Note: the PDK is modified. The flow below ran on ASAP7 with modified .lib files, in which the cells' delays, pin capacitances and power were randomly rescaled. The results are therefore not those of the original ASAP7. The other PDK files (.lef, .gds, wire RC) are unchanged.

$ cat config.mk
export PLATFORM = asap7
export DESIGN_NAME = fxp_divider_flat
export DESIGN_NICKNAME = d
export VERILOG_FILES = /design/src/rtl/fxp_divider_if.sv /design/src/rtl/fxp_divider.sv /design/src/flat_wrapper.sv
export SDC_FILE = /design/constraint.sdc
export NUM_CORES = 1
export LEC_CHECK = 0
export ABC_CLOCK_PERIOD_IN_PS = 342
export BC_NLDM_LIB_FILES = /design/modified/asap7sc7p5t_AO_RVT_FF_nldm_211120.lib /design/modified/asap7sc7p5t_INVBUF_RVT_FF_nldm_220122.lib /design/modified/asap7sc7p5t_OA_RVT_FF_nldm_211120.lib /design/modified/asap7sc7p5t_SIMPLE_RVT_FF_nldm_211120.lib /design/modified/asap7sc7p5t_SEQ_RVT_FF_nldm_220123.lib
export BUFFER_PORTS_ARGS = -buffer_cell BUFx2_ASAP7_75t_R
export CORE_MARGIN = 1.5
export CORE_UTILIZATION = 55
export CORNER = BC
export CTS_CLUSTER_SIZE = 28
export DETAILED_ROUTE_END_ITERATION = 7
export PLACE_DENSITY = 0.76
export SYNTH_ARGS = -nofsm -noshare
export SYNTH_HDL_FRONTEND = slang
export SYNTH_SLANG_ARGS = --single-unit
$ cat constraint.sdc
# times in ps, capacitances in fF
create_clock -name clk -period 342 [get_ports clk]
set_clock_uncertainty 10 [all_clocks]
set_input_delay 51.3 -clock clk [delete_from_list [all_inputs] [get_ports clk]]
set_output_delay 51.3 -clock clk [all_outputs]
set_load 2 [all_outputs]
$ cat src/rtl/fxp_divider_if.sv
// Handshake and operand/result bundle for fxp_divider.
// The master side issues operands and consumes results.
interface fxp_divider_if #(
   parameter int WIDTH = 32
) ();
   logic             in_valid;
   logic             in_ready;
   logic             is_signed;
   logic [WIDTH-1:0] n;
   logic [WIDTH-1:0] d;
   logic             out_valid;
   logic             out_ready;
   logic [WIDTH-1:0] q;
   logic [WIDTH-1:0] r;
   logic             dbz;
   logic             ovf;

   modport master (
      output in_valid, is_signed, n, d, out_ready,
      input  in_ready, out_valid, q, r, dbz, ovf
   );

   modport slave (
      input  in_valid, is_signed, n, d, out_ready,
      output in_ready, out_valid, q, r, dbz, ovf
   );
endinterface

$ cat src/rtl/fxp_divider.sv
// Iterative fixed-point divider with a valid/ready handshake on both sides.
// It works on magnitudes, retiring BITS_PER_CYCLE restoring-division quotient
// bits per clock. One extra cycle applies the sign, saturation and
// divide-by-zero rules. Latency is fixed at ITER+1 clocks after accept.
module fxp_divider #(
   parameter int WIDTH          = 32,
   parameter int FBITS          = 16,
   parameter int BITS_PER_CYCLE = 1
) (
   input logic          clk,
   input logic          rst,
   fxp_divider_if.slave bus
);
   localparam int          DW   = WIDTH + FBITS;
   localparam int          ITER = (DW + BITS_PER_CYCLE - 1) / BITS_PER_CYCLE;
   localparam int          TOT  = ITER * BITS_PER_CYCLE;
   localparam int          CW   = $clog2(ITER + 1);
   localparam int unsigned BPC  = BITS_PER_CYCLE;

   localparam logic [DW:0]      LIM_N = (DW+1)'(1) << (WIDTH - 1);
   localparam logic [DW:0]      LIM_P = LIM_N - (DW+1)'(1);
   localparam logic [DW:0]      LIM_U = (LIM_N << 1) - (DW+1)'(1);
   localparam logic [WIDTH-1:0] SMAX  = {1'b0, {(WIDTH-1){1'b1}}};
   localparam logic [WIDTH-1:0] SMIN  = {1'b1, {(WIDTH-1){1'b0}}};

   typedef enum logic [1:0] {IDLE, CALC, DONE} state_t;

   state_t           state, state_nx;
   logic             accept, iterate, finish;
   logic [CW-1:0]    cnt;
   logic [WIDTH-1:0] dmag, rem, rem_nx;
   logic [TOT-1:0]   sr, sr_nx;
   logic [DW-1:0]    quo, quo_nx;
   logic [WIDTH:0]   trial;
   logic             rsign, nneg, sgn;
   logic [WIDTH-1:0] nmag_in, dmag_in;
   logic [DW:0]      qx;
   logic [WIDTH-1:0] q_fin, r_fin;
   logic             ovf_fin, dbz_fin;
   logic [WIDTH-1:0] q_r, r_r;
   logic             dbz_r, ovf_r;

   // State register
   always_ff @(posedge clk) begin
      if (rst) state <= IDLE;
      else     state <= state_nx;
   end

   // Next state and handshake outputs. DONE with out_ready behaves like IDLE,
   // so a waiting operand is accepted on the same edge the result retires.
   always_comb begin
      state_nx      = state;
      bus.in_ready  = 1'b0;
      bus.out_valid = 1'b0;
      iterate       = 1'b0;
      finish        = 1'b0;
      case (state)
         IDLE: bus.in_ready = !rst;
         CALC: begin
            if (cnt != '0) begin
               iterate = 1'b1;
            end else begin
               finish   = 1'b1;
               state_nx = DONE;
            end
         end
         DONE: begin
            bus.out_valid = 1'b1;
            bus.in_ready  = !rst && bus.out_ready;
            if (bus.out_ready) state_nx = IDLE;
         end
         default: state_nx = IDLE;
      endcase
      accept = bus.in_valid && bus.in_ready;
      if (accept) state_nx = CALC;
   end

   // Operand magnitudes; the most negative value maps to its exact magnitude
   always_comb begin
      nmag_in = (bus.is_signed && bus.n[WIDTH-1]) ? -bus.n : bus.n;
      dmag_in = (bus.is_signed && bus.d[WIDTH-1]) ? -bus.d : bus.d;
   end

   // One clock of restoring division: BPC shift/compare/subtract steps
   always_comb begin
      rem_nx = rem;
      sr_nx  = sr;
      quo_nx = quo;
      trial  = '0;
      for (int unsigned i = 0; i < BPC; i++) begin
         trial = {rem_nx, sr_nx[TOT-1]};
         sr_nx = sr_nx << 1;
         if (trial >= {1'b0, dmag}) begin
            trial  = trial - {1'b0, dmag};
            quo_nx = {quo_nx[DW-2:0], 1'b1};
         end else begin
            quo_nx = {quo_nx[DW-2:0], 1'b0};
         end
         rem_nx = trial[WIDTH-1:0];
      end
   end

   // Final result: divide-by-zero, then saturation, then signed fix-up
   always_comb begin
      qx      = {1'b0, quo};
      dbz_fin = (dmag == '0);
      ovf_fin = 1'b0;
      q_fin   = rsign ? -quo[WIDTH-1:0] : quo[WIDTH-1:0];
      r_fin   = nneg ? -rem : rem;
      if (dbz_fin) begin
         r_fin = '0;
         q_fin = !sgn ? '1 : (nneg ? SMIN : SMAX);
      end else if (sgn && !rsign && qx > LIM_P) begin
         q_fin   = SMAX;
         r_fin   = '0;
         ovf_fin = 1'b1;
      end else if (sgn && rsign && qx > LIM_N) begin
         q_fin   = SMIN;
         r_fin   = '0;
         ovf_fin = 1'b1;
      end else if (!sgn && qx > LIM_U) begin
         q_fin   = '1;
         r_fin   = '0;
         ovf_fin = 1'b1;
      end
   end

   // Datapath: latch operands on accept, iterate in CALC, register the result
   always_ff @(posedge clk) begin
      if (rst) begin
         cnt   <= '0;
         dmag  <= '0;
         rem   <= '0;
         sr    <= '0;
         quo   <= '0;
         rsign <= 1'b0;
         nneg  <= 1'b0;
         sgn   <= 1'b0;
         q_r   <= '0;
         r_r   <= '0;
         dbz_r <= 1'b0;
         ovf_r <= 1'b0;
      end else if (accept) begin
         dmag  <= dmag_in;
         sr    <= TOT'(nmag_in) << FBITS;
         rem   <= '0;
         quo   <= '0;
         sgn   <= bus.is_signed;
         nneg  <= bus.is_signed & bus.n[WIDTH-1];
         rsign <= bus.is_signed & (bus.n[WIDTH-1] ^ bus.d[WIDTH-1]);
         cnt   <= CW'(ITER);
      end else if (iterate) begin
         rem <= rem_nx;
         sr  <= sr_nx;
         quo <= quo_nx;
         cnt <= cnt - 1'b1;
      end else if (finish) begin
         q_r   <= q_fin;
         r_r   <= r_fin;
         dbz_r <= dbz_fin;
         ovf_r <= ovf_fin;
      end
   end

   assign bus.q   = q_r;
   assign bus.r   = r_r;
   assign bus.dbz = dbz_r;
   assign bus.ovf = ovf_r;
endmodule

$ cat src/flat_wrapper.sv
// flat-port wrapper written by rule: the top's interface ports become plain ports
module fxp_divider_flat 
#(
   parameter int WIDTH          = 32,
   parameter int FBITS          = 16,
   parameter int BITS_PER_CYCLE = 1
)
  (clk, rst, bus_in_valid, bus_is_signed, bus_n, bus_d, bus_out_ready, bus_in_ready, bus_out_valid, bus_q, bus_r, bus_dbz, bus_ovf);
  fxp_divider_if #(.WIDTH(WIDTH)) bus_i ();
  input logic clk;
  input logic rst;
  input wire logic [$bits(bus_i.in_valid)-1:0] bus_in_valid;
  input wire logic [$bits(bus_i.is_signed)-1:0] bus_is_signed;
  input wire logic [$bits(bus_i.n)-1:0] bus_n;
  input wire logic [$bits(bus_i.d)-1:0] bus_d;
  input wire logic [$bits(bus_i.out_ready)-1:0] bus_out_ready;
  output wire logic [$bits(bus_i.in_ready)-1:0] bus_in_ready;
  output wire logic [$bits(bus_i.out_valid)-1:0] bus_out_valid;
  output wire logic [$bits(bus_i.q)-1:0] bus_q;
  output wire logic [$bits(bus_i.r)-1:0] bus_r;
  output wire logic [$bits(bus_i.dbz)-1:0] bus_dbz;
  output wire logic [$bits(bus_i.ovf)-1:0] bus_ovf;
  assign bus_i.in_valid = bus_in_valid;
  assign bus_i.is_signed = bus_is_signed;
  assign bus_i.n = bus_n;
  assign bus_i.d = bus_d;
  assign bus_i.out_ready = bus_out_ready;
  assign bus_in_ready = bus_i.in_ready;
  assign bus_out_valid = bus_i.out_valid;
  assign bus_q = bus_i.q;
  assign bus_r = bus_i.r;
  assign bus_dbz = bus_i.dbz;
  assign bus_ovf = bus_i.ovf;
  fxp_divider #(.WIDTH(WIDTH), .FBITS(FBITS), .BITS_PER_CYCLE(BITS_PER_CYCLE)) u_core (.clk(clk), .rst(rst), .bus(bus_i));
endmodule
$ cat asap7_excerpts/config.mk
# Excerpt of asap7/config.mk
# The design's config.mk overrides what is set with ?=.
export DONT_USE_CELLS          = *x1p*_ASAP7* *xp*_ASAP7*
export DONT_USE_CELLS          += SDF* ICG*
export MIN_ROUTING_LAYER       ?= M2
export MIN_CLK_ROUTING_LAYER   ?= M4
export MAX_ROUTING_LAYER       ?= M7
$ cat asap7_excerpts/tech.lef
# Excerpt of asap7/lef/asap7_tech_1x_201209.lef
LAYER M1
  TYPE ROUTING ;
  DIRECTION VERTICAL ;
  PITCH 0.036 ;
  WIDTH 0.018 ;
END M1
LAYER M2
  TYPE ROUTING ;
  DIRECTION HORIZONTAL ;
  WIDTH 0.018 ;
  PITCH 0.045 0.036 ;
END M2
LAYER M3
  TYPE ROUTING ;
  DIRECTION VERTICAL ;
  PITCH 0.036 ;
  WIDTH 0.018 ;
END M3
LAYER M4
  TYPE ROUTING ;
  DIRECTION HORIZONTAL ;
  PITCH 0.048 ;
  WIDTH 0.024 ;
END M4
LAYER M5
  TYPE ROUTING ;
  DIRECTION VERTICAL ;
  PITCH 0.048 ;
  WIDTH 0.024 ;
END M5
LAYER M6
  TYPE ROUTING ;
  DIRECTION HORIZONTAL ;
  PITCH 0.064 ;
  WIDTH 0.032 ;
END M6
LAYER M7
  TYPE ROUTING ;
  DIRECTION VERTICAL ;
  PITCH 0.064 ;
  WIDTH 0.032 ;
  TYPE ROUTING ;
  DIRECTION VERTICAL ;
END M7
# Excerpt of asap7/lef/asap7sc7p5t_28_R_1x_220121a.lef
SITE asap7sc7p5t
  CLASS CORE ;
  SIZE 0.054 BY 0.270 ;
END asap7sc7p5t
$ cat asap7_excerpts/setRC.tcl
# Excerpt of asap7/setRC.tcl
# kohm/um and fF/um, for estimates until the routed wires are extracted.
set_layer_rc -layer M2 -resistance 4.62311E-02 -capacitance 1.84542E-01
set_layer_rc -layer M3 -resistance 3.63251E-02 -capacitance 1.53955E-01
set_layer_rc -layer M4 -resistance 2.03083E-02 -capacitance 1.89434E-01
set_layer_rc -layer M5 -resistance 1.93005E-02 -capacitance 1.71593E-01
set_layer_rc -layer M6 -resistance 1.18619E-02 -capacitance 1.76146E-01
set_layer_rc -layer M7 -resistance 1.25311E-02 -capacitance 1.47030E-01
set_wire_rc -signal -resistance 3.23151E-02 -capacitance 1.73323E-01
set_wire_rc -clock -resistance 5.13971E-02 -capacitance 1.44549E-01
$ cat asap7_excerpts/modified/cells.lib
/* Modified .lib (not the original ASAP7 values) */
/* An excerpt, not the whole library; the values are the modified ones that the flow read. It holds,
   for a selection of cell families, the type with the most total area after synthesis. It also
   covers part of the worst setup path after synthesis. Delay tables are given for some arcs of that
   path, cut to the rows and columns near its slews and loads. Of an arc's conditions, only those
   that set its delay on the path are kept. Further tables are examples, with their first few index
   points only. All files have the units and conditions of the first. Everything else is left out.
   */
/* /design/modified/asap7sc7p5t_AO_RVT_FF_nldm_211120.lib (modified) */
library (asap7sc7p5t_AO_RVT_FF_nldm_211120) {
  delay_model : table_lookup;
  capacitive_load_unit (1,ff);
  leakage_power_unit : "1pW";
  time_unit : "1ps";
  voltage_unit : "1V";
  input_threshold_pct_fall : 50;
  input_threshold_pct_rise : 50;
  nom_voltage : 0.77;
  output_threshold_pct_fall : 50;
  output_threshold_pct_rise : 50;
  slew_lower_threshold_pct_fall : 10;
  slew_lower_threshold_pct_rise : 10;
  slew_upper_threshold_pct_fall : 90;
  slew_upper_threshold_pct_rise : 90;
  lu_table_template (delay_template_7x7_x1) {
    variable_1 : input_net_transition;
    variable_2 : total_output_net_capacitance;
  }
  power_lut_template (power_template_7x7_x1) {
    variable_1 : input_transition_time;
    variable_2 : total_output_net_capacitance;
  }
  cell (AO21x1_ASAP7_75t_R) {
    area : 0.08748;
    leakage_power () {
      value : 59.0509;
    }
    pin (Y) {
      direction : output;
      function : "(A1 * A2) + (B)";
      max_capacitance : 46.08;
      internal_power () {
        related_pin : "B";
        when : "(!A1 * !A2)";
        rise_power (power_template_7x7_x1) {
          index_1 ("5, 10, 20");
          index_2 ("0.72, 1.44, 2.88");
          values ( \
            "0.160686, 0.168246, 0.174801", \
            "0.152971, 0.159191, 0.165977", \
            "0.148453, 0.154092, 0.161258" \
          );
        }
      }
    }
    pin (A1) {
      direction : input;
      capacitance : 0.626208;
      rise_capacitance : 0.626208;
      fall_capacitance : 0.617713;
    }
    pin (A2) {
      direction : input;
      capacitance : 0.640515;
      rise_capacitance : 0.640515;
      fall_capacitance : 0.640341;
    }
    pin (B) {
      direction : input;
      capacitance : 0.640808;
      rise_capacitance : 0.633086;
      fall_capacitance : 0.640808;
    }
  }
  cell (AO32x2_ASAP7_75t_R) {
    area : 0.13122;
    pin (Y) {
      direction : output;
      function : "(A1 * A2 * A3) + (B1 * B2)";
      max_capacitance : 92.16;
      timing () {
        related_pin : "A3";
        timing_sense : positive_unate;
        timing_type : combinational;
        when : "(A1 * A2 * !B1 * !B2)";
        cell_rise (delay_template_7x7_x1) {
          index_1 ("5, 10, 20");
          index_2 ("1.44, 2.88");
          values ( \
            "11.1657, 12.6897", \
            "11.5552, 13.0836", \
            "12.2578, 13.7838" \
          );
        }
      }
    }
    pin (A1) {
      direction : input;
      capacitance : 0.567541;
      rise_capacitance : 0.562887;
      fall_capacitance : 0.567541;
    }
    pin (A2) {
      direction : input;
      capacitance : 0.474239;
      rise_capacitance : 0.474239;
      fall_capacitance : 0.471186;
    }
    pin (A3) {
      direction : input;
      capacitance : 0.522387;
      rise_capacitance : 0.522387;
      fall_capacitance : 0.518731;
    }
    pin (B1) {
      direction : input;
      capacitance : 0.492233;
      rise_capacitance : 0.492233;
      fall_capacitance : 0.492073;
    }
    pin (B2) {
      direction : input;
      capacitance : 0.448067;
      rise_capacitance : 0.448067;
      fall_capacitance : 0.443247;
    }
  }
}
/* /design/modified/asap7sc7p5t_INVBUF_RVT_FF_nldm_220122.lib (modified) */
library (asap7sc7p5t_INVBUF_RVT_FF_nldm_211120) {
  lu_table_template (delay_template_7x7_x1) {
    variable_1 : input_net_transition;
    variable_2 : total_output_net_capacitance;
  }
  cell (BUFx2_ASAP7_75t_R) {
    area : 0.0729;
    leakage_power () {
      value : 49.5778;
    }
    pin (Y) {
      direction : output;
      function : "A";
      max_capacitance : 92.16;
      timing () {
        related_pin : "A";
        timing_sense : positive_unate;
        timing_type : combinational;
        cell_rise (delay_template_7x7_x1) {
          index_1 ("5, 10");
          index_2 ("1.44, 2.88, 5.76");
          values ( \
            "7.82813, 9.23894, 11.7406", \
            "8.76875, 10.176, 12.6792" \
          );
        }
      }
    }
    pin (A) {
      direction : input;
      capacitance : 0.55396;
      rise_capacitance : 0.55396;
      fall_capacitance : 0.553638;
    }
  }
  cell (INVx1_ASAP7_75t_R) {
    area : 0.04374;
    leakage_power () {
      value : 24.7883;
    }
    pin (Y) {
      direction : output;
      function : "!A";
      max_capacitance : 46.08;
      timing () {
        related_pin : "A";
        timing_sense : negative_unate;
        timing_type : combinational;
        cell_rise (delay_template_7x7_x1) {
          index_1 ("5, 10");
          index_2 ("0.72, 1.44, 2.88");
          values ( \
            "3.50068, 4.83177, 7.43825", \
            "4.49689, 5.96524, 8.55998" \
          );
        }
      }
    }
    pin (A) {
      direction : input;
      capacitance : 0.560647;
      rise_capacitance : 0.560616;
      fall_capacitance : 0.560647;
    }
  }
}
/* /design/modified/asap7sc7p5t_OA_RVT_FF_nldm_211120.lib (modified) */
library (asap7sc7p5t_OA_RVT_FF_nldm_211120) {
  lu_table_template (delay_template_7x7_x1) {
    variable_1 : input_net_transition;
    variable_2 : total_output_net_capacitance;
  }
  cell (OA211x2_ASAP7_75t_R) {
    area : 0.11664;
    leakage_power () {
      value : 74.7116;
    }
    pin (Y) {
      direction : output;
      function : "(A1 * B * C) + (A2 * B * C)";
      max_capacitance : 92.16;
      timing () {
        related_pin : "A1";
        timing_sense : positive_unate;
        timing_type : combinational;
        cell_rise (delay_template_7x7_x1) {
          index_1 ("5, 10");
          index_2 ("1.44, 2.88");
          values ( \
            "12.1962, 14.0134", \
            "13.0906, 14.8475" \
          );
        }
      }
    }
    pin (A1) {
      direction : input;
      capacitance : 0.449168;
      rise_capacitance : 0.44541;
      fall_capacitance : 0.449168;
    }
    pin (A2) {
      direction : input;
      capacitance : 0.473448;
      rise_capacitance : 0.473156;
      fall_capacitance : 0.473448;
    }
    pin (B) {
      direction : input;
      capacitance : 0.362724;
      rise_capacitance : 0.362724;
      fall_capacitance : 0.357142;
    }
    pin (C) {
      direction : input;
      capacitance : 0.371227;
      rise_capacitance : 0.371227;
      fall_capacitance : 0.364488;
    }
  }
}
/* /design/modified/asap7sc7p5t_SIMPLE_RVT_FF_nldm_211120.lib (modified) */
library (asap7sc7p5t_SIMPLE_RVT_FF_nldm_250407) {
  lu_table_template (delay_template_7x7) {
    variable_1 : input_net_transition;
    variable_2 : total_output_net_capacitance;
  }
  power_lut_template (power_template_7x7) {
    variable_1 : input_transition_time;
    variable_2 : total_output_net_capacitance;
  }
  cell (AND2x2_ASAP7_75t_R) {
    area : 0.08748;
    cell_leakage_power : 70.3699;
    leakage_power () {
      value : 70.3699;
    }
    pin (Y) {
      direction : output;
      function : "(A * B)";
      max_capacitance : 92.16;
      timing () {
        related_pin : "A";
        timing_sense : positive_unate;
        timing_type : combinational;
        cell_rise (delay_template_7x7) {
          index_1 ("5, 10, 20");
          index_2 ("1.44, 2.88");
          values ( \
            "12.1676, 14.2511", \
            "12.9798, 15.0613", \
            "14.4292, 16.5217" \
          );
        }
      }
    }
    pin (A) {
      direction : input;
      capacitance : 0.520285;
      rise_capacitance : 0.520285;
      fall_capacitance : 0.509897;
    }
    pin (B) {
      direction : input;
      capacitance : 0.53085;
      rise_capacitance : 0.530048;
      fall_capacitance : 0.53085;
    }
  }
  cell (MAJx2_ASAP7_75t_R) {
    area : 0.13122;
    cell_leakage_power : 52.9532;
    leakage_power () {
      value : 52.9532;
    }
    pin (Y) {
      direction : output;
      function : "(A * B) + (A * C) + (B * C)";
      max_capacitance : 92.16;
      timing () {
        related_pin : "A";
        timing_sense : positive_unate;
        timing_type : combinational;
        cell_rise (delay_template_7x7) {
          index_1 ("5, 10, 20");
          index_2 ("1.44, 2.88, 5.76");
          values ( \
            "15.4061, 17.7897, 21.8672", \
            "16.7451, 19.125, 23.1926", \
            "19.3938, 21.7666, 25.8247" \
          );
        }
      }
    }
    pin (A) {
      direction : input;
      capacitance : 0.640286;
      rise_capacitance : 0.640286;
      fall_capacitance : 0.63999;
    }
    pin (B) {
      direction : input;
      capacitance : 1.21318;
      rise_capacitance : 1.20246;
      fall_capacitance : 1.21318;
    }
    pin (C) {
      direction : input;
      capacitance : 1.04475;
      rise_capacitance : 1.04227;
      fall_capacitance : 1.04475;
    }
  }
  cell (NAND2x1_ASAP7_75t_R) {
    area : 0.08748;
    cell_leakage_power : 41.623;
    leakage_power () {
      value : 41.623;
    }
    pin (Y) {
      direction : output;
      function : "(!A) + (!B)";
      max_capacitance : 46.08;
      timing () {
        related_pin : "B";
        timing_sense : negative_unate;
        timing_type : combinational;
        cell_rise (delay_template_7x7) {
          index_1 ("5, 10");
          index_2 ("0.72, 1.44");
          values ( \
            "4.29843, 5.73534", \
            "5.38467, 6.84231" \
          );
        }
      }
    }
    pin (A) {
      direction : input;
      capacitance : 1.12214;
      rise_capacitance : 1.12214;
      fall_capacitance : 1.08712;
    }
    pin (B) {
      direction : input;
      capacitance : 1.12377;
      rise_capacitance : 1.1221;
      fall_capacitance : 1.12377;
    }
  }
  cell (NOR2x1_ASAP7_75t_R) {
    area : 0.08748;
    cell_leakage_power : 16.973;
    leakage_power () {
      value : 16.973;
    }
    pin (Y) {
      direction : output;
      function : "(!A * !B)";
      max_capacitance : 46.08;
      timing () {
        related_pin : "A";
        timing_sense : negative_unate;
        timing_type : combinational;
        cell_rise (delay_template_7x7) {
          index_1 ("5, 10, 20");
          index_2 ("0.72, 1.44, 2.88");
          values ( \
            "5.28561, 6.75721, 9.63547", \
            "6.23502, 7.75359, 10.6463", \
            "7.45817, 9.26872, 12.4829" \
          );
        }
      }
    }
    pin (A) {
      direction : input;
      capacitance : 1.20928;
      rise_capacitance : 1.16855;
      fall_capacitance : 1.20928;
    }
    pin (B) {
      direction : input;
      capacitance : 1.22565;
      rise_capacitance : 1.22565;
      fall_capacitance : 1.22348;
    }
  }
  cell (OR3x1_ASAP7_75t_R) {
    area : 0.08748;
    cell_leakage_power : 53.877;
    leakage_power () {
      value : 53.877;
    }
    pin (Y) {
      direction : output;
      function : "(A) + (B) + (C)";
      max_capacitance : 46.08;
      timing () {
        related_pin : "B";
        timing_sense : positive_unate;
        timing_type : combinational;
        cell_fall (delay_template_7x7) {
          index_1 ("5, 10, 20");
          index_2 ("0.72, 1.44, 2.88, 5.76");
          values ( \
            "17.8717, 20.2567, 24.2169, 31.0856", \
            "18.8556, 21.2343, 25.1897, 32.0684", \
            "20.9016, 23.2784, 27.2422, 34.121" \
          );
        }
      }
    }
    pin (A) {
      direction : input;
      capacitance : 0.614473;
      rise_capacitance : 0.614473;
      fall_capacitance : 0.613319;
    }
    pin (B) {
      direction : input;
      capacitance : 0.576396;
      rise_capacitance : 0.565372;
      fall_capacitance : 0.576396;
    }
    pin (C) {
      direction : input;
      capacitance : 0.607492;
      rise_capacitance : 0.595173;
      fall_capacitance : 0.607492;
    }
  }
  cell (OR4x1_ASAP7_75t_R) {
    area : 0.10206;
    pin (Y) {
      direction : output;
      function : "(A) + (B) + (C) + (D)";
      max_capacitance : 46.08;
      timing () {
        related_pin : "D";
        timing_sense : positive_unate;
        timing_type : combinational;
        cell_fall (delay_template_7x7) {
          index_1 ("5, 10, 20");
          index_2 ("1.44, 2.88");
          values ( \
            "26.3702, 30.7478", \
            "27.1076, 31.4805", \
            "28.5158, 32.8884" \
          );
        }
      }
    }
    pin (A) {
      direction : input;
      capacitance : 0.617514;
      rise_capacitance : 0.617514;
      fall_capacitance : 0.616057;
    }
    pin (B) {
      direction : input;
      capacitance : 0.576826;
      rise_capacitance : 0.566015;
      fall_capacitance : 0.576826;
    }
    pin (C) {
      direction : input;
      capacitance : 0.575594;
      rise_capacitance : 0.563686;
      fall_capacitance : 0.575594;
    }
    pin (D) {
      direction : input;
      capacitance : 0.592616;
      rise_capacitance : 0.57967;
      fall_capacitance : 0.592616;
    }
  }
  cell (OR4x2_ASAP7_75t_R) {
    area : 0.11664;
    pin (Y) {
      direction : output;
      function : "(A) + (B) + (C) + (D)";
      max_capacitance : 92.16;
      timing () {
        related_pin : "D";
        timing_sense : positive_unate;
        timing_type : combinational;
        cell_fall (delay_template_7x7) {
          index_1 ("10, 20, 40");
          index_2 ("2.88, 5.76, 11.52");
          values ( \
            "33.191, 38.0643, 46.05", \
            "34.5533, 39.4301, 47.4218", \
            "37.0021, 41.8837, 49.8881" \
          );
        }
      }
    }
    pin (A) {
      direction : input;
      capacitance : 0.617536;
      rise_capacitance : 0.617536;
      fall_capacitance : 0.616457;
    }
    pin (B) {
      direction : input;
      capacitance : 0.577132;
      rise_capacitance : 0.566137;
      fall_capacitance : 0.577132;
    }
    pin (C) {
      direction : input;
      capacitance : 0.574982;
      rise_capacitance : 0.563518;
      fall_capacitance : 0.574982;
    }
    pin (D) {
      direction : input;
      capacitance : 0.591932;
      rise_capacitance : 0.579052;
      fall_capacitance : 0.591932;
    }
  }
  cell (XNOR2x2_ASAP7_75t_R) {
    area : 0.16038;
    cell_leakage_power : 86.4444;
    leakage_power () {
      value : 86.4444;
    }
    pin (Y) {
      direction : output;
      function : "(A * B) + (!A * !B)";
      max_capacitance : 92.16;
      timing () {
        related_pin : "A";
        timing_sense : non_unate;
        timing_type : combinational;
        cell_rise (delay_template_7x7) {
          index_1 ("5, 10");
          index_2 ("1.44, 2.88");
          values ( \
            "11.6118, 12.8815", \
            "12.2588, 13.5316" \
          );
        }
      }
      internal_power () {
        related_pin : "B";
        rise_power (power_template_7x7) {
          index_1 ("5, 10");
          index_2 ("1.44, 2.88, 5.76");
          values ( \
            "2.33189, 2.36869, 2.39992", \
            "2.30962, 2.34421, 2.37736" \
          );
        }
      }
    }
    pin (A) {
      direction : input;
      capacitance : 0.833325;
      rise_capacitance : 0.828389;
      fall_capacitance : 0.833325;
    }
    pin (B) {
      direction : input;
      capacitance : 0.781042;
      rise_capacitance : 0.781042;
      fall_capacitance : 0.707027;
    }
  }
}
/* /design/modified/asap7sc7p5t_SEQ_RVT_FF_nldm_220123.lib (modified) */
library (asap7sc7p5t_SEQ_RVT_FF_nldm_220123) {
  lu_table_template (delay_template_7x7) {
    variable_1 : input_net_transition;
    variable_2 : total_output_net_capacitance;
  }
  power_lut_template (passive_power_template_7x1) {
    variable_1 : input_transition_time;
  }
  cell (DFFHQNx1_ASAP7_75t_R) {
    area : 0.2916;
    leakage_power () {
      value : 72.335;
    }
    pin (QN) {
      direction : output;
      function : "IQN";
      max_capacitance : 46.08;
      timing () {
        related_pin : "CLK";
        timing_sense : non_unate;
        timing_type : rising_edge;
        cell_rise (delay_template_7x7) {
          index_1 ("5, 10");
          index_2 ("0.72, 1.44, 2.88");
          values ( \
            "21.6031, 23.7352, 27.2211", \
            "22.6098, 24.7164, 28.2062" \
          );
        }
      }
    }
    pin (CLK) {
      direction : input;
      capacitance : 0.401948;
      rise_capacitance : 0.398436;
      fall_capacitance : 0.401948;
      internal_power () {
        when : "(!D * !QN)";
        fall_power (passive_power_template_7x1) {
          index_1 ("5, 10");
          values ( \
            "0.875926, 0.868855" \
          );
        }
      }
    }
    pin (D) {
      direction : input;
      capacitance : 0.478439;
      rise_capacitance : 0.478439;
      fall_capacitance : 0.476827;
    }
    ff (IQN,IQNN) {
      clocked_on : "CLK";
      next_state : "!D";
    }
  }
}
Results with the modified .lib:
* Cells and area after synthesis, for the excerpt's cell types
** Cells by type
- DFFHQNx1 :: count 221, area of all instances 64.444 um2
- XNOR2x2 :: count 157, area of all instances 25.180 um2
- AO21x1 :: count 156, area of all instances 13.647 um2
- BUFx2 :: count 180, area of all instances 13.122 um2
- OA211x2 :: count 108, area of all instances 12.597 um2
- NAND2x1 :: count 132, area of all instances 11.547 um2
- AND2x2 :: count 107, area of all instances 9.360 um2
- INVx1 :: count 159, area of all instances 6.955 um2
- OR3x1 :: count 72, area of all instances 6.299 um2
- NOR2x1 :: count 67, area of all instances 5.861 um2
- OR4x1 :: count 21, area of all instances 2.143 um2
- MAJx2 :: count 13, area of all instances 1.706 um2
- OR4x2 :: count 2, area of all instances 0.233 um2
- AO32x2 :: count 1, area of all instances 0.131 um2
- types not in the excerpt (25) :: count 411, area of all instances 49.135 um2
- all cells :: count 1807, area of all instances 222.360 um2

* Worst setup path after synthesis, arc by arc
No wires, ideal clock.
** Launch
- Kind :: input-to-reg
- Arrival at the input port :: 51.3 ps
** Arc by arc
- OR5x1 :: timing arc E->Y, edge in and out fall->fall, input slew 0.0 ps, load 2.26 fF, arc delay 34.2 ps, output arrival 85.5 ps
- OR4x2 :: timing arc D->Y, edge in and out fall->fall, input slew 18.1 ps, load 3.25 fF, arc delay 34.9 ps, output arrival 120.5 ps
- OR5x2 :: timing arc D->Y, edge in and out fall->fall, input slew 15.7 ps, load 3.28 fF, arc delay 41.4 ps, output arrival 161.9 ps
- OR3x1 :: timing arc B->Y, edge in and out fall->fall, input slew 17.8 ps, load 1.66 fF, arc delay 23.4 ps, output arrival 185.3 ps
- OR4x1 :: timing arc D->Y, edge in and out fall->fall, input slew 12.3 ps, load 1.66 fF, arc delay 28.1 ps, output arrival 213.4 ps
- OR5x1 :: timing arc E->Y, edge in and out fall->fall, input slew 13.8 ps, load 1.14 fF, arc delay 32.3 ps, output arrival 245.7 ps
- OR3x1 :: timing arc C->Y, edge in and out fall->fall, input slew 12.7 ps, load 1.12 fF, arc delay 21.0 ps, output arrival 266.7 ps
- NAND2x1 :: timing arc B->Y, edge in and out fall->rise, input slew 9.8 ps, load 0.52 fF, arc delay 4.9 ps, output arrival 271.6 ps
- AO32x2 :: timing arc A3->Y, edge in and out rise->rise, input slew 6.0 ps, load 0.48 fF, arc delay 10.2 ps, output arrival 281.8 ps
** End of the path
- Arrival :: 281.8 ps
- Required time :: 322.5 ps
- Slack :: 40.7 ps

Results with the modified .lib:
==> flow_summary.json <==
{
  "ant_nets": 0,
  "start_util_pct": 55.40,
  "cts_tree": "done",
  "finalSetupViolCount": 0,
  "gp_routability_congestion": 0.5778,
  "fin_util_pct": 57.83,
  "fmax_mhz": 3624,
  "synth_cell_type_count": 39,
  "clockBufferDepth": 3,
  "via_count": 15620,
  "wl_um": 4503,
  "grt_overflow": 0,
  "max-slew-margin-rel_pct": 50.81,
  "n_antenna_cell": 0,
  "max_stage_delay_ps": 43,
  "synth_cells": 1807,
  "cp_num_buf_inv": 1,
  "total_power_uw": 3887,
  "synth_top_area_share_pct": 28.98,
  "synth_area_leaders": "DFFHQNx1 (29%), XNOR2x2 (11%), AO21x1 (6.1%)",
  "power.static_leakage_uw": 0.09973,
  "fin_crit_ps": 275.9,
  "netlist_top_cells_count": "DFFHQNx1 (221), BUFx2 (180), INVx1 (159), XNOR2x2 (157), AO21x1 (156)",
  "setup_tns_ps": 0,
  "synthFlopType": "DFFHQNx1",
  "post-route-period-util_pct": 80.68,
  "numPortBuffers": 136,
  "htree_levels": 1,
  "postCtsResizedCells": 0,
  "syn_to_final_growth_pct": 4.387,
  "synth_area_um2": 222.4,
  "postCtsSetupBuffers": 0,
  "ys_warn_count": 1,
  "critPathLaunchType": "input pin",
  "finalHoldViolCount": 0,
  "cp_slowest_cell": "OR5x2",
  "syn_nets": 1877,
  "maxCapViolCount": 0,
  "drt_pass1_iterations": 4,
  "cts-buffers-inserted": 25,
  "max-vdd-ir-drop_mv": 5.085,
  "place_hpwl_um": 3375,
  "synth_top_area_cell": "DFFHQNx1",
  "cp_data_required_time_ps": 366,
  "hold_buffers": 0,
  "num-fill-cells": 2196,
  "reg2reg_depth": 9,
  "layout.nets": 1879,
  "syn_avg_cell_area_um2": 0.1231,
  "clockRootBuffer": "BUFx4",
  "rsz0062_at_grt": "false",
  "p_per_area_mw_per_mm2": 16750,
  "outcome": "finished, final reports clean",
  "chipWidth_um": 23.11,
  "r2r_end": "u_core.rem[26]",
  "dieArea_um2": 533.9,
  "grt_use_total_pct": 9.836,
  "grt_max_degree": 71,
  "clkSinkCount": 221,
  "path_cells": "BUFx2, OR5x1, OR4x2, OR5x2, OR3x1, OR4x1, OR5x1, OR3x1, NAND2x1, AO32x2",
  "endpoint_kind": "flop",
  "endpoint": "u_core.dmag[31]",
  "clk_transition_reported_paths_ps": 7,
  "grt_pass1_vias": 14060,
  "vias_per_cell": 7.913,
  "critical_path_class": "input pin to flop",
  "worstPathArrival_ps": 300,
  "yosys_register_bits": 221,
  "r2r-start": "u_core.rem[17]",
  "tightestPinTransition_ps": 157.4,
  "clk_latency_ps": 44,
  "ys_seq_area_share_pct": 28.98,
  "crit_family": "simple AND/OR/NAND/NOR gates",
  "fp.dieH_um": 23.11,
  "grt_pass1_wl_um": 7135,
  "cp_max_fo": 6,
  "crit_path_start": "bus_d[3]",
  "core_um2": 401.4,
  "drtIter0Drc": 304,
  "r2r_slack_ps": 83,
  "drive_gt1_share_pct": 39.10,
  "rows": 74,
  "timing.final.max_slew_violations": 0,
  "hold_path_depth": 2,
  "async_reset_ff_share_pct": 0,
  "io_pins": 137,
  "post-route-drc-count": 0,
  "numPlacedInstances": 1930,
  "detail_route.wl_per_cell_um": 2.281,
  "fin_cells": 1974,
  "synth.most_common_cell": "DFFHQNx1",
  "hp-class": "input pin to flop",
  "cp.depth": 10
}
## per-stage QoR
stage	hold WS (ps)	setup WS, ps	cell area [um2]
after global routing	4.211	65.31	232.1
after CTS	5.435	69.84	232.1
after floorplan	10.07	40.69	222.4
final	9.097	66.08	232.1
after detailed placement	10.82	22.47	225.3
after global placement	10.71	25.96	225.1
## cell type report
cell class | instances | area [um2] | share of cell area, %
clock buffers | 40 | 6.255 | 2.695
clock inverters | 4 | 0.5540 | 0.2387
inverters | 159 | 6.955 | 2.996
multi-input cells | 1246 | 137.8 | 59.35
flip-flops and latches | 221 | 64.44 | 27.76
well taps | 148 | 4.316 | 1.859
repair buffers | 156 | 11.84 | 5.101
## layer usage
metal,part of all wire [%],vias up,routed length [um],global-route usage (%)
M1,-,6205,-,-
M2,43,8483,1954,25.23
M3,46,830,2055,18.69
M4,8.8,102,396,2.351
M5,2.1,0,96,1.572
M6,0,0,0,0
M7,0,-,0,0
## placed cells by master, fill, tap and decap left out, types with 2 or more instances in the layout
master / count
AO21x1: 156
DFFHQNx1: 221
AND5x1: 14
AO211x2: 3
NOR2x1: 67
OA211x2: 108
NAND2x1: 132
AND3x1: 56
XOR2x2: 28
OA21x2: 68
OR3x4: 4
AND2x2: 107
AO22x1: 7
BUFx4: 3
OR4x1: 21
OR2x2: 16
OAI21x1: 46
INVx3: 2
NOR3x1: 3
BUFx2: 140
AOI211x1: 18
AO32x1: 21
AND4x1: 44
INVx1: 159
BUFx3: 18
OA222x2: 3
BUFx8: 29
BUFx6f: 5
OR3x1: 72
OR4x2: 2
XNOR2x2: 157
AO221x1: 16
OAI22x1: 35
AOI21x1: 16
MAJx2: 13
OR5x1: 6
## kinds of logic (layout without fill, tap and decap cells)
family                     count (synthesis)  after routing  share of synthesized area, %
buffers and inverters                    340            359                         9.068
AOI/OAI and AO/OA                        502            502                         25.40
adders and majority gates                 14             14                        0.8590
DFF                                      221            221                         28.98
xor gates and xnor gates                 185            185                         13.34
and+or+nand+nor                          545            545                         22.35
## flip-flops by register name (all words and copies together) (netlist names)
signal          count
u_core.rem         32
u_core.cnt          6
u_core.bus.q       32
u_core.dmag        32
u_core.rsign        1
u_core.sr          32
u_core.quo         48
u_core.bus.ovf      1
u_core.nneg         1
u_core.bus.dbz      1
u_core.bus.r       32
u_core.state        2
u_core.sgn          1
## where the power goes
group | internal [uW] | total [uW] | switching (uW)
combinational | 883 | 1350 | 469
sequential | 1300 | 1380 | 72.9
clock | 842 | 1160 | 315
## worst min-delay path by stage
stage	from	end	slack, ps
finish	bus_d[0]	u_core.dmag[0]	9
global route	bus_d[0]	u_core.dmag[0]	4
CTS	bus_d[0]	u_core.dmag[0]	5
detailed placement	u_core.bus.r[18]	u_core.bus.r[18]	11
global placement	u_core.bus.r[15]	u_core.bus.r[15]	11
floorplan	u_core.bus.r[11]	u_core.bus.r[11]	10
No activity file was read; power rests on OpenSTA's default activity.
